**config.mk**
```make
export PLATFORM = asap7
export DESIGN_NAME = check_ins_unit
export DESIGN_NICKNAME = d
export VERILOG_FILES = /design/src/rtl/check_ins_pkg.sv /design/src/rtl/check_ins_unit_pc_mux2.sv /design/src/rtl/check_ins_unit.sv
export SDC_FILE = /design/constraint.sdc
export NUM_CORES = 1
export LEC_CHECK = 0
export ABC_AREA = 0
export BUFFER_PORTS_ARGS = -buffer_cell BUFx2_ASAP7_75t_R
export CORE_MARGIN = 0.75
export CORE_UTILIZATION = 50
export CORNER = WC
export CTS_CLUSTER_SIZE = 25
export DETAILED_ROUTE_END_ITERATION = 12
export MAX_ROUTING_LAYER = M5
export PLACE_DENSITY = 0.87
export SLEW_MARGIN = 20
export SYNTH_ARGS = -nofsm -noshare
export SYNTH_HDL_FRONTEND = slang
export SYNTH_HIERARCHICAL = 1
export SYNTH_MINIMUM_KEEP_SIZE = 0
export SYNTH_SLANG_ARGS = --single-unit
```
**constraint.sdc**
```tcl
# times in ps, capacitances in fF
create_clock -name clock -period 564 [get_ports clock]
set_input_delay 56.4 -clock clock [delete_from_list [all_inputs] [get_ports clock]]
set_output_delay 56.4 -clock clock [all_outputs]
set_load 2 [all_outputs]
```
**src/rtl/check_ins_pkg.sv**
```systemverilog
// Shared opcode constants, state encoding and instruction classifier
// for the instruction checker.
package check_ins_pkg;

    localparam logic [5:0]  OPC_COMM    = 6'h3F;
    localparam logic [5:0]  OPC_CTRL_LO = 6'h02;
    localparam logic [5:0]  OPC_CTRL_HI = 6'h07;
    localparam logic [31:0] NOP_WORD    = 32'h0000_0000;

    typedef enum logic {
        RUN,
        STALL
    } state_e;

    typedef enum logic [1:0] {
        CLS_NOP,
        CLS_NORMAL,
        CLS_CTRL,
        CLS_COMM
    } ins_class_e;

    function automatic ins_class_e classify(
        input logic [5:0] opcode,
        input logic       is_zero
    );
        ins_class_e cls;
        cls = CLS_NORMAL;
        unique case (1'b1)
            is_zero:                 cls = CLS_NOP;
            (opcode == OPC_COMM):    cls = CLS_COMM;
            (opcode >= OPC_CTRL_LO
             && opcode <= OPC_CTRL_HI): cls = CLS_CTRL;
            default:                 cls = CLS_NORMAL;
        endcase
        return cls;
    endfunction

endpackage

```
**src/rtl/check_ins_unit_pc_mux2.sv**
```systemverilog
// Two-input combinational selector used for the fetch PC source.
module pc_mux2 #(
    parameter int width = 32
) (
    input  logic [width-1:0] in_0,
    input  logic [width-1:0] in_1,
    input  logic             signal,
    output logic [width-1:0] out
);

    assign out = signal ? in_1 : in_0;

endmodule

```
**src/rtl/check_ins_unit.sv**
```systemverilog
// Classifies fetched instructions, forwards them to the CU, stalls
// for pipeline drain after control flow and selects the next PC.
module check_ins_unit
    import check_ins_pkg::*;
#(
    parameter int bus_width = 32,
    parameter int phases    = 5
) (
    input  logic                 clock,
    input  logic                 reset_n,
    input  logic [bus_width-1:0] ins_in,
    input  logic                 wait_for_next_in,
    input  logic [bus_width-1:0] pc_in_0,
    input  logic [bus_width-1:0] pc_in_1,
    output logic [bus_width-1:0] pc_out,
    output logic [bus_width-1:0] ins_out,
    output logic [18:0]          signal_out,
    output logic                 pc_choice_out,
    output logic                 cu_enable_out,
    output logic                 communication_enable_out
);

    localparam int CW = (phases < 2) ? 1 : $clog2(phases + 1);
    localparam logic [CW-1:0] CNT_INIT =
        (phases < 2) ? '0 : CW'(phases - 1);

    state_e               state_q, state_d;
    logic [CW-1:0]        cnt_q, cnt_d;
    logic [bus_width-1:0] ins_q, ins_d;
    logic [18:0]          sig_q, sig_d;
    logic                 pcsel_q, pcsel_d;
    logic                 cu_q, cu_d;
    logic                 comm_q, comm_d;
    ins_class_e           cls;

    assign cls = classify(ins_in[31:26], ins_in == '0);

    always_ff @(posedge clock or negedge reset_n) begin
        if (!reset_n) begin
            state_q <= RUN;
            cnt_q   <= '0;
            ins_q   <= '0;
            sig_q   <= '0;
            pcsel_q <= 1'b0;
            cu_q    <= 1'b0;
            comm_q  <= 1'b0;
        end else begin
            state_q <= state_d;
            cnt_q   <= cnt_d;
            ins_q   <= ins_d;
            sig_q   <= sig_d;
            pcsel_q <= pcsel_d;
            cu_q    <= cu_d;
            comm_q  <= comm_d;
        end
    end

    always_comb begin
        state_d = state_q;
        cnt_d   = cnt_q;
        if (!wait_for_next_in) begin
            unique case (state_q)
                RUN: begin
                    if (cls == CLS_CTRL && phases > 1) begin
                        state_d = STALL;
                        cnt_d   = CNT_INIT;
                    end
                end
                STALL: begin
                    cnt_d = cnt_q - 1'b1;
                    if (cnt_q <= 1) state_d = RUN;
                end
                default: state_d = RUN;
            endcase
        end
    end

    always_comb begin
        ins_d   = ins_q;
        sig_d   = sig_q;
        pcsel_d = 1'b0;
        cu_d    = 1'b0;
        comm_d  = 1'b0;
        if (!wait_for_next_in) begin
            unique case (state_q)
                RUN: begin
                    unique case (cls)
                        CLS_NOP: ins_d = '0;
                        CLS_NORMAL: begin
                            ins_d = ins_in;
                            cu_d  = 1'b1;
                        end
                        CLS_COMM: begin
                            ins_d  = '0;
                            sig_d  = ins_in[18:0];
                            comm_d = 1'b1;
                        end
                        CLS_CTRL: begin
                            ins_d   = ins_in;
                            cu_d    = 1'b1;
                            // no drain window: redirect right away
                            pcsel_d = (phases <= 1);
                        end
                        default: ins_d = '0;
                    endcase
                end
                STALL: begin
                    ins_d   = '0;
                    pcsel_d = (cnt_q == 1);
                end
                default: ins_d = '0;
            endcase
        end
    end

    assign ins_out                  = ins_q;
    assign signal_out               = sig_q;
    assign pc_choice_out            = pcsel_q;
    assign cu_enable_out            = cu_q;
    assign communication_enable_out = comm_q;

    pc_mux2 #(.width(bus_width)) u_pc_mux (
        .in_0  (pc_in_0),
        .in_1  (pc_in_1),
        .signal(pc_choice_out),
        .out   (pc_out)
    );

endmodule

```
# Yosys cells after proc, flatten, opt, wreduce, memory -nomap -nowiden
# Index checks and enable logic that the tools add are counted.
# W data, S select, Z words.
dict set report op_classes {
  add_sub_neg 1
  n_lt_le_gt_ge 3
  eq_ne 6
  n_mux 17
  bitwise_logic 2
  reduce_logical 7
}
# operator n
set op_table {}
lappend op_table {{$pmux W32 S2} 2}
lappend op_table {{$logic_not A32 Y1} 1}
lappend op_table {{$mux W32} 1}
lappend op_table {{$mux W1} 9}
lappend op_table {{$eq A6 B6 Y1 const B} 1}
lappend op_table {{$ge A6 B2 Y1 const B} 1}
lappend op_table {{$le A6 B3 Y1 const B} 1}
lappend op_table {{$pmux W2 S3} 1}
lappend op_table {{$pmux W3 S2} 1}
lappend op_table {{$eq A2 B2 Y1 const B} 2}
lappend op_table {{$pmux W1 S2} 2}
lappend op_table {{$reduce_or A2 Y1} 2}
lappend op_table {{$eq A3 B1 Y1 const B} 1}
lappend op_table {{$le A3 B1 Y1 const B} 1}
lappend op_table {{$mux W3} 1}
lappend op_table {{$reduce_and A3 Y1} 1}
lappend op_table {{$sub A3 B1 Y3 const B} 1}
lappend op_table {{$eq A2 B1 Y1 const B} 1}
lappend op_table {{$logic_not A2 Y1} 1}
lappend op_table {{$ne A2 B2 Y1 const B} 1}
lappend op_table {{$not A1 Y1} 2}
lappend op_table {{$reduce_and A2 Y1} 1}
lappend op_table {{$logic_and A1 B1 Y1} 1}
dict set report totals {
  register_bits 58
  in_bits 99
  out_inout_bits 86
  elab_cells 43
}

# Depth between registers and ports, before layout
# Gate-level depths: netlist of run 1.
dict set report depth {
  ltp_word 8
  depth_mapped 7
  depth_no_buf 4
}

# Hierarchy
# Netlist of run 1, hierarchy kept.
# mod n_inst cells_each area_each_um2 seq_area_each_um2
set modules_own_cells {}
lappend modules_own_cells {check_ins_unit 1 234 37.150 21.987}
lappend modules_own_cells {pc_mux2 1 71 6.634 0.000}

# Least setup slack after synthesis of run 1
# No wires, ideal clock.
dict set report synth_path {
  path_kind {flip-flop to flip-flop}
  startpoint {reg state_q}
  endpoint {reg sig_q[0], in the netlist signal_out[0]}
  setup_ps 33.8
  t_arrival_ps 312.1
  required_ps 530.2
  slack_ps 218.0
  path_stages_with_launch 8
  path_buffers 3
  period_less_slack_ps 346.0
  cell_sequence {DFFASRHQNx1 > BUFx4f > INVx1 > OR5x1 > BUFx6f > INVx4 > BUFx6f > AO21x2}
}
dict set report synth_between {
  elab_chain_len 2
}
# element line_no
set synth_lines {}
lappend synth_lines {{start: declaration} check_ins_unit.sv:27} ;# state_e state_q, state_d;
lappend synth_lines {{start signal: assignment} check_ins_unit.sv:48} ;# state_q <= state_d;
lappend synth_lines {{$not A1 Y1} n/a}
lappend synth_lines {{$reduce_and A3 Y1 (no source line)} n/a}
lappend synth_lines {{end signal: assignment} check_ins_unit.sv:51} ;# sig_q <= sig_d;
lappend synth_lines {{end: declaration} check_ins_unit.sv:30} ;# logic [18:0] sig_q, sig_d;
# Every way passes these cells.
# A chain may end at the register's enable or synchronous reset.

# Worst setup path in the final report of run 1
dict set report layout_path {
  startpoint {reg pcsel_q, in the netlist pc_choice_out}
  endpoint {out pc_out[9]}
}
dict set report layout_between {
  elab_chain_len 1
}
# element line_no
set layout_lines {}
lappend layout_lines {{start: declaration} check_ins_unit.sv:31} ;# logic pcsel_q, pcsel_d;
lappend layout_lines {{start signal: assignment} check_ins_unit.sv:52} ;# pcsel_q <= pcsel_d;
lappend layout_lines {{$mux W32} check_ins_unit_pc_mux2.sv:11} ;# assign out = signal ? in_1 : in_0;
lappend layout_lines {{end: declaration} check_ins_unit.sv:15} ;# output logic [bus_width-1:0] pc_out,
# Every way passes these cells.

==> impl_metrics.json, run 1 <==
{
  "fp.coreArea_sq_um": 85.8,
  "path_clk_slew_ps": 44,
  "die_x_um": 10.9,
  "cts_buffers": 9,
  "critPathLaunchType": "register",
  "grt_pass1_wl_um": 1840,
  "stdcell_count": 650,
  "syn2layout_area_growth_pct": 46.7,
  "yosysWarnings": 33,
  "path_class": "register to primary output",
  "worst_ep_arrival_time_ps": 410,
  "insertion_delay_ps": 92,
  "synth.distinct_cells": 26,
  "rsz0062_at_grt": "no",
  "synth_commonest_cells": "59 x INVx1, 58 x DFFASRHQNx1, 50 x AND2x2",
  "first_iter_violations": 116,
  "cts_setup_buffers": 0,
  "track_usage": 0.155,
  "synth_top_cell_by_area": "DFFASRHQNx1",
  "tightest_slew_ps": 206,
  "die_area_sq_um": 118,
  "grt_max_degree": 59,
  "hold_path_depth": 3,
  "avgRoutedWirePerCell_um": 1.76,
  "cts_sinks": 58,
  "total_power_uw": 315,
  "diodes": 0,
  "synth-main-ff-cell": "DFFASRHQNx1",
  "fp-row-count": 34,
  "finalSetupTns_ps": 0,
  "syn-mean-instance-area_sq_um": 0.144,
  "floorplan.initialDensity": 0.511,
  "ios": 185,
  "synthCells": 305,
  "synth_area_leaders": "DFFASRHQNx1 50%, AND2x2 10%, AO22x1 9.6%",
  "drv_cap": 0,
  "dp_slack_ps": 155,
  "status": "completed",
  "relSlewSlack": 0.355,
  "final_max_slew_viol_count": 0,
  "numPortBuffers": 184,
  "vias_per_cell": 6.17,
  "post-route-min-period_ps": 467,
  "postSynth.asyncResetShare": 1.00,
  "gp_congestion": 0.599,
  "syn_area_sq_um": 43.8,
  "final_layout_size_suffix_gt1_frac": 0.550,
  "fmax_ghz": 2.14,
  "cts_max_level": 3,
  "nFillCells": 409,
  "fin_crit_sh": 0.828,
  "fin_util": 0.749,
  "powerDensity_nw_per_um2": 4910,
  "postRouteAntennaNets": 0,
  "clockBufferDepth": 2,
  "dieHeight_um": 10.9,
  "dpl.hpwl_um": 869,
  "cts_tree": "built",
  "grt_pass1_vias": 3912,
  "synth_top_area_frac": 0.502,
  "grt_overflow": 0,
  "cts_resized": 0,
  "ys_ff_latch": 58,
  "cp.required_ps": 508,
  "hold_viol": 0,
  "cp-end-kind": "primary output",
  "fin_worst_skew_ps": 8.40,
  "power.leakage_uw": 0.678,
  "drc_errors": 0,
  "dp.cells": 601,
  "min_path_type": "input pin to register",
  "ff2ff_path_depth": 5,
  "drt_first_pass_iters": 4,
  "ir_drop_mv": 1.76,
  "fin_ws_ps": 97.2,
  "yosysSeqAreaShare": 0.502,
  "wl_um": 1140,
  "crit_fanout": 33,
  "synth_most_common_cell": "INVx1",
  "vias": 4009,
  "setup-violations-final": 0,
  "cts_root_buf": "BUFx2",
  "nets": 676
}
-- metrics by stage --
stage               instance area [sq um]  hold WS [ps]
global route                         64.2          4.99
finish                               64.2          14.7
floorplan                            46.3          28.2
CTS                                  64.1          9.21
global placement                     59.8          92.5
detailed placement                   60.1          92.1
-- area by class of cell --
cell class | instances | area [sq um] | area share
Multi-Input combinational cell | 167 | 16.9 | 0.263
Timing Repair Buffer | 222 | 16.4 | 0.255
Tap cell | 68 | 1.98 | 0.0309
Tie cell | 58 | 2.54 | 0.0395
Clock buffer | 16 | 1.74 | 0.0270
Sequential cell | 58 | 22.0 | 0.342
Inverter | 61 | 2.73 | 0.0425
-- state kept, by name, summed over array words and instances, names as in the netlist --
| register | cells |
|---|---|
| signal_out | 19 |
| state_q | 1 |
| cu_enable_out | 1 |
| pc_choice_out | 1 |
| communication_enable_out | 1 |
| ins_out | 32 |
| cnt_q | 3 |
-- final timing paths --
kind / start / endpoint / slack (ps)
min in group asynchronous: reset_n / ins_out[7] / 18
max in group asynchronous: reset_n / cnt_q[0] / 483
min: ins_in[23] / ins_out[23] / 15
min reg2reg: cnt_q[0] / cnt_q[0] / 91
max reg2reg: state_q / signal_out[12] / 140
max: pc_choice_out / pc_out[9] / 97
-- cells in the final DEF, fill, tap and decap left out, types with 2 or more instances in the layout --
master       count
BUFx2          230
INVx1           59
DFFASRHQNx1     58
TIEHIx1         58
AND2x2          50
AO22x1          32
AO21x1          27
AO21x2          25
OR4x1            8
NAND2x1          4
OR3x1            4
OA21x2           4
OR5x1            3
BUFx8            3
NOR2x1           2
AND3x1           2
OAI22x1          2
BUFx10           2
BUFx6f           2
-- where the power goes --
group	switching [uW]	leakage [uW]	internal [uW]	total [uW]
registers	10.6	0.125	107	117
logic	61.9	0.524	62.9	125
clock network	32.1	0.0288	40.6	72.7
-- logic make-up (layout without fill, tap and decap cells) --
logic type	count (synthesis)	count (layout)	synth area share
AND/OR/NAND/NOR	75	75	0.156
other	1	58	0.000999
flip-flops	58	58	0.502
buffers and inverters	79	299	0.111
AO/OA/AOI/OAI	92	92	0.229
-- critical path: stages, from the launching register on --
cell	delay [ps]
DFFASRHQNx1	92
INVx1	26
BUFx2	89
AND2x2	50
AO21x1	27
BUFx2	35
-- routing by layer --
layer,global-route usage,vias to the layer above,routed length [um]
M1,-,1482,-
M2,0.237,1984,333
M3,0.236,394,558
M4,0.0452,149,144
M5,0.0707,0,107
M6,-,0,0
M7,-,-,0
-- what timing repair did --
| action | 4_1_cts | 5_1_grt |
|---|---|---|
| hold endpoints to repair | 48 | 11 |
| endpoints found under the setup margin | 0 | 0 |
| hold buffers | 32 | 1 |
Power figures use the tool's default switching activity.
==> run 2: changes to the inputs <==
Settings changed: CORE_UTILIZATION 50 to 42, PLACE_DENSITY 0.87 to 0.78.
Clock period 564 ps to 390 ps, I/O delays scaled along.
==> run 2 against run 1 <==
Effect of this change:
- the flow now finishes with violations (setup timing)
- critical path depth unchanged
- clock power rose by 49%
- via count grew 5.6%
- first-iteration DRC count up 3.4%
- worst hold slack got worse by 6.1 ps
- worst setup slack worse by 110 ps
- clock-buffer cell count is 1 lower
- utilization decreased by 5.4 points
- sequential cell count stayed put
- clock skew is 0.41 ps lower
- non-clock buffer count increased by 46
==> impl_metrics.json, run 2 (synthesis gave the netlist of run 1 again) <==
{
  "critPathLaunchType": "register",
  "cts_buffers": 9,
  "fin_util": 0.694,
  "final_cell_mix": "236 x BUFx2, 58 x INVx1, 58 x DFFASRHQNx1, 58 x TIEHIx1, 32 x AO22x1",
  "cpPeakStageDelay_ps": 99,
  "final_layout_size_suffix_gt1_frac": 0.584,
  "timing.rr.start": "state_q",
  "avgRoutedWirePerCell_um": 1.90,
  "fin_crit_sh": 1.03,
  "track_usage": 0.149,
  "fmax_ghz": 2.48,
  "grt_overflow": 0,
  "drc_errors": 0,
  "place_area_sq_um": 60.4,
  "status": "finished with violations",
  "wl_um": 1330,
  "ir_drop_mv": 3.37,
  "hp-start": "ins_in[7]",
  "hold-path-endpoint": "signal_out[7]",
  "drv_cap": 0,
  "dp_slack_ps": 23.1,
  "cp.required_ps": 351,
  "fin_worst_skew_ps": 7.99,
  "cp_num_buf_inv": 3,
  "clockBufferDepth": 2,
  "cts_tree": "built",
  "cp_slowest_cell": "DFFASRHQNx1",
  "power.leakage_uw": 0.831,
  "vias": 4234,
  "drt_first_pass_iters": 3,
  "crit_family": "buffers and inverters",
  "die_x_um": 11.7,
  "layout_commonest_cell": "BUFx2",
  "syn2layout_area_growth_pct": 60.8,
  "min_path_type": "input pin to register",
  "grt_max_degree": 33,
  "grt_pass1_vias": 4104,
  "tightest_slew_ps": 218,
  "gp_congestion": 0.632,
  "fin_area_sq_um": 70.4,
  "fp-row-count": 37,
  "diodes": 0,
  "floorplan.initialDensity": 0.432,
  "ios": 185,
  "worst_ep_arrival_time_ps": 364,
  "post-route-min-period_ps": 403,
  "fp.coreArea_sq_um": 101,
  "r2r_end": "signal_out[0]",
  "dieHeight_um": 11.7,
  "die_area_sq_um": 137,
  "ff2ff_path_depth": 5,
  "rsz0062_at_grt": "yes",
  "relSlewSlack": 0.319,
  "dpl.hpwl_um": 948,
  "cts_sinks": 58,
  "hold_viol": 0,
  "fin_ws_ps": -13.2,
  "numPortBuffers": 184,
  "postRouteAntennaNets": 0,
  "cts_max_level": 3,
  "vias_per_cell": 6.04,
  "r2r_setup_slack_ps": 15,
  "final_max_slew_viol_count": 0,
  "crit_fanout": 8,
  "cp_common_cell": "BUFx6f",
  "dp.cells": 610,
  "path_clk_slew_ps": 43,
  "hold_path_depth": 3,
  "violations": "setup timing",
  "finalSetupTns_ps": -252,
  "cp-end-kind": "primary output",
  "cts_root_buf": "BUFx2",
  "path_class": "register to primary output",
  "path_cells": "INVx3 > BUFx6f > AND2x2 > AO21x2 > BUFx6f",
  "largest_register_ffs": 32,
  "setup-violations-final": 32,
  "powerDensity_nw_per_um2": 6720,
  "stdcell_count": 701,
  "insertion_delay_ps": 92,
  "nets": 722,
  "first_iter_violations": 120,
  "grt_pass1_wl_um": 1960
}
-- run 2: changes by cell type in the layout (fill, tap and decap cells not counted), sizes merged --
cell  delta
BUF     +45
-- run 2: power breakdown --
part           total [uW]  leakage [uW]  internal, uW  switching (uW)
Clock                 108        0.0302          61.6            46.6
Combinational         198         0.676           101            96.7
Sequential            167         0.125           154            12.8
Total                 473         0.831           316             156
-- run 2: routing by layer --
| layer | global-route usage | wire length, um | up-vias | share of wire |
|---|---|---|---|---|
| M1 | - | - | 1573 | - |
| M4 | 0.0429 | 146 | 154 | 0.11 |
| M3 | 0.217 | 635 | 360 | 0.48 |
| M5 | 0.0714 | 133 | 0 | 0.10 |
| M7 | - | 0 | - | 0 |
| M6 | - | 0 | 0 | 0 |
| M2 | 0.237 | 413 | 2147 | 0.31 |
-- run 2: through the flow --
step | hold slack (ps) | power, uW
2_1_floorplan | 10.8 | 282
3_3_place_gp | 70.6 | 345
3_5_place_dp | 70.5 | 348
4_1_cts | 0.233 | 469
5_1_grt | 1.45 | 489
6_report | 8.62 | 473
-- run 2: worst max-delay path by stage --
| stage | cells after the start | from | slack, ps | to |
|---|---|---|---|---|
| floorplan | 7 | state_q | 44 | signal_out[0] |
| global placement | 6 | ins_in[27] | 28 | signal_out[3] |
| detailed placement | 6 | ins_in[27] | 23 | signal_out[4] |
| CTS | 5 | pc_choice_out | -10 | pc_out[3] |
| global route | 4 | pc_choice_out | -27 | pc_out[14] |
| finish | 5 | pc_choice_out | -13 | pc_out[3] |
-- run 2: worst reg2reg max path, stage by stage (launching register included) --
cell and delay (ps):
DFFASRHQNx1 95, INVx1 21, OR5x1 59, BUFx2 67, INVx4 56, AO21x2 47
-- run 2: area by class of cell --
cell class | count | area [sq um]
clock buffers | 15 | 1.76
fillers | 535 | 31.0
inverters | 61 | 2.80
multi-input cells | 167 | 18.3
flip-flops and latches | 58 | 22.0
well taps | 74 | 2.16
tie cells | 58 | 2.54
repair buffers | 268 | 20.9
-- run 2: timing repair --
item,in CTS,in global routing
hold buffers,49,22
gates resized for setup,69,15
setup buffers,1,0
endpoints found under the setup margin,32,32
cloned,4,0
endpoints found under the hold margin,83,27
pin swaps,9,12
==> run 3: changes to the inputs <==
Settings changed: GPL_TIMING_DRIVEN from default to 0.
==> run 3 against run 2 <==
Effect of this change:
- largest cell class is now non-clock buffers
- clock-buffer cell count fell by 2
- first-iteration DRC count fell by 9.2%
- the run still ends with setup timing unresolved
- register-to-register slack barely moved
- highest routed layer unchanged
- clock skew fell by 1.1 ps
- sequential power barely moved
==> impl_metrics.json, run 3 (synthesis gave the netlist of run 1 again) <==
{
  "die_area_sq_um": 137,
  "tightest_slew_ps": 105,
  "cts_max_level": 3,
  "final_cell_mix": "237 x BUFx2, 58 x INVx1, 58 x DFFASRHQNx1, 58 x TIEHIx1, 50 x AND2x2",
  "ios": 185,
  "rsz0062_at_grt": "yes",
  "grt_pass1_vias": 4189,
  "fin_area_sq_um": 70.0,
  "vias": 4232,
  "worst_ep_arrival_time_ps": 362,
  "stdcell_count": 707,
  "largest_register_ffs": 32,
  "setup-violations-final": 32,
  "dpl.hpwl_um": 993,
  "track_usage": 0.149,
  "cp_slowest_cell": "DFFASRHQNx1",
  "power.leakage_uw": 0.810,
  "hold_viol": 0,
  "grt_pass1_wl_um": 1990,
  "finalSetupTns_ps": -176,
  "vias_per_cell": 5.99,
  "drt_first_pass_iters": 4,
  "critPathLaunchType": "register",
  "ir_drop_mv": 3.48,
  "fp-row-count": 37,
  "grt_overflow": 0,
  "nFillCells": 563,
  "fmax_ghz": 2.49,
  "fin_worst_skew_ps": 6.91,
  "gp_congestion": 0.667,
  "place_area_sq_um": 62.4,
  "status": "finished with violations",
  "fin_ws_ps": -11.2,
  "total_power_uw": 460,
  "layout_commonest_cell": "BUFx2",
  "cp_num_buf_inv": 3,
  "postRouteAntennaNets": 0,
  "avgRoutedWirePerCell_um": 1.86,
  "first_iter_violations": 109,
  "path_clk_slew_ps": 47,
  "relSlewSlack": 0.673,
  "finalHoldWorstSlack_ps": 3.85,
  "r2r_setup_slack_ps": 16,
  "grt_max_degree": 24,
  "die_x_um": 11.7,
  "cts_tree": "built",
  "violations": "setup timing",
  "cp.required_ps": 351,
  "crit_fanout": 10,
  "drv_cap": 0,
  "powerDensity_nw_per_um2": 6570,
  "nets": 729,
  "fin_crit_sh": 1.03,
  "dp.cells": 622,
  "floorplan.initialDensity": 0.432,
  "path_cells": "INVx3 > BUFx6f > AND2x2 > AO21x1 > BUFx3",
  "dieHeight_um": 11.7,
  "final_max_slew_viol_count": 0,
  "final_layout_size_suffix_gt1_frac": 0.588,
  "clockBufferDepth": 2,
  "diodes": 0,
  "crit_family": "buffers and inverters",
  "drc_errors": 0,
  "wl_um": 1310,
  "min_path_type": "input pin to register",
  "cpPeakStageDelay_ps": 99,
  "cts_root_buf": "BUFx2",
  "cts_buffers": 9,
  "cts_sinks": 58,
  "path_class": "register to primary output",
  "cp-end-kind": "primary output",
  "numPortBuffers": 184,
  "fp.coreArea_sq_um": 101,
  "insertion_delay_ps": 91,
  "syn2layout_area_growth_pct": 59.8,
  "post-route-min-period_ps": 401
}
==> run 3: cell count changes in the layout (fill, tap and decap cells not counted), sizes merged <==
cell / before / now
BUF: 283 / 288
INV: 61 / 62
==> run 3: final cells by class <==
cell class | instances | area, sq um | area share
inverters | 61 | 2.78 | 0.0398
well taps | 74 | 2.16 | 0.0308
clock buffers | 13 | 1.39 | 0.0198
flip-flops and latches | 58 | 22.0 | 0.314
multi-input cells | 167 | 16.9 | 0.241
plain buffers | 18 | 2.14 | 0.0306
tie cells | 58 | 2.54 | 0.0363
clock inverters | 1 | 0.0875 | 0.00125
repair buffers | 257 | 20.0 | 0.286
==> run 3: per-layer routing <==
metal  routed length (um)  track usage  vias up
M6                      0            -        0
M4                    126       0.0338      168
M3                    632        0.221      348
M2                    416        0.239     2130
M1                      -            -     1586
M7                      0            -        -
M5                    139       0.0729        0
==> run 3: timing repair <==
item / CTS / global route
setup buffers: 2 / 0
pin swaps: 0 / 4
setup endpoints to repair: 32 / 32
hold buffers: 49 / 18
hold endpoints to repair: 89 / 41
cloned: 0 / 2
resized for setup: 39 / 5
==> run 3: report_power, final <==
group          total (uW)  switching [uW]  internal (uW)  leakage (uW)
sequential            167            12.7            154         0.125
clock                95.0            47.5           47.6        0.0240
combinational         198            95.3            102         0.661
total                 460             155            304         0.810
==> run 3: path summary, 6_finish.rpt <==
| check | cells past startpoint | start | endpoint |
|---|---|---|---|
| min reg2reg | 1 | cnt_q[0] | cnt_q[0] |
| min | 3 | ins_in[31] | ins_out[31] |
| min in group asynchronous | 5 | reset_n | signal_out[9] |
| max in group asynchronous | 6 | reset_n | pc_choice_out |
| max reg2reg | 7 | state_q | signal_out[2] |
| max | 5 | pc_choice_out | pc_out[14] |
==> run 3: worst min-delay path: cells and delay by family <==
kind                   cells  cell delay (ps)
AOI/OAI and AO/OA          1               32
buffers and inverters      2               56
==> run 3: metrics by stage <==
stage	util	setup WS, ps
4_1_cts	0.675	-12.8
6_report	0.690	-11.2
2_1_floorplan	-	44.1
5_1_grt	0.690	-26.6
3_3_place_gp	0.610	26.6
3_5_place_dp	0.615	23.1
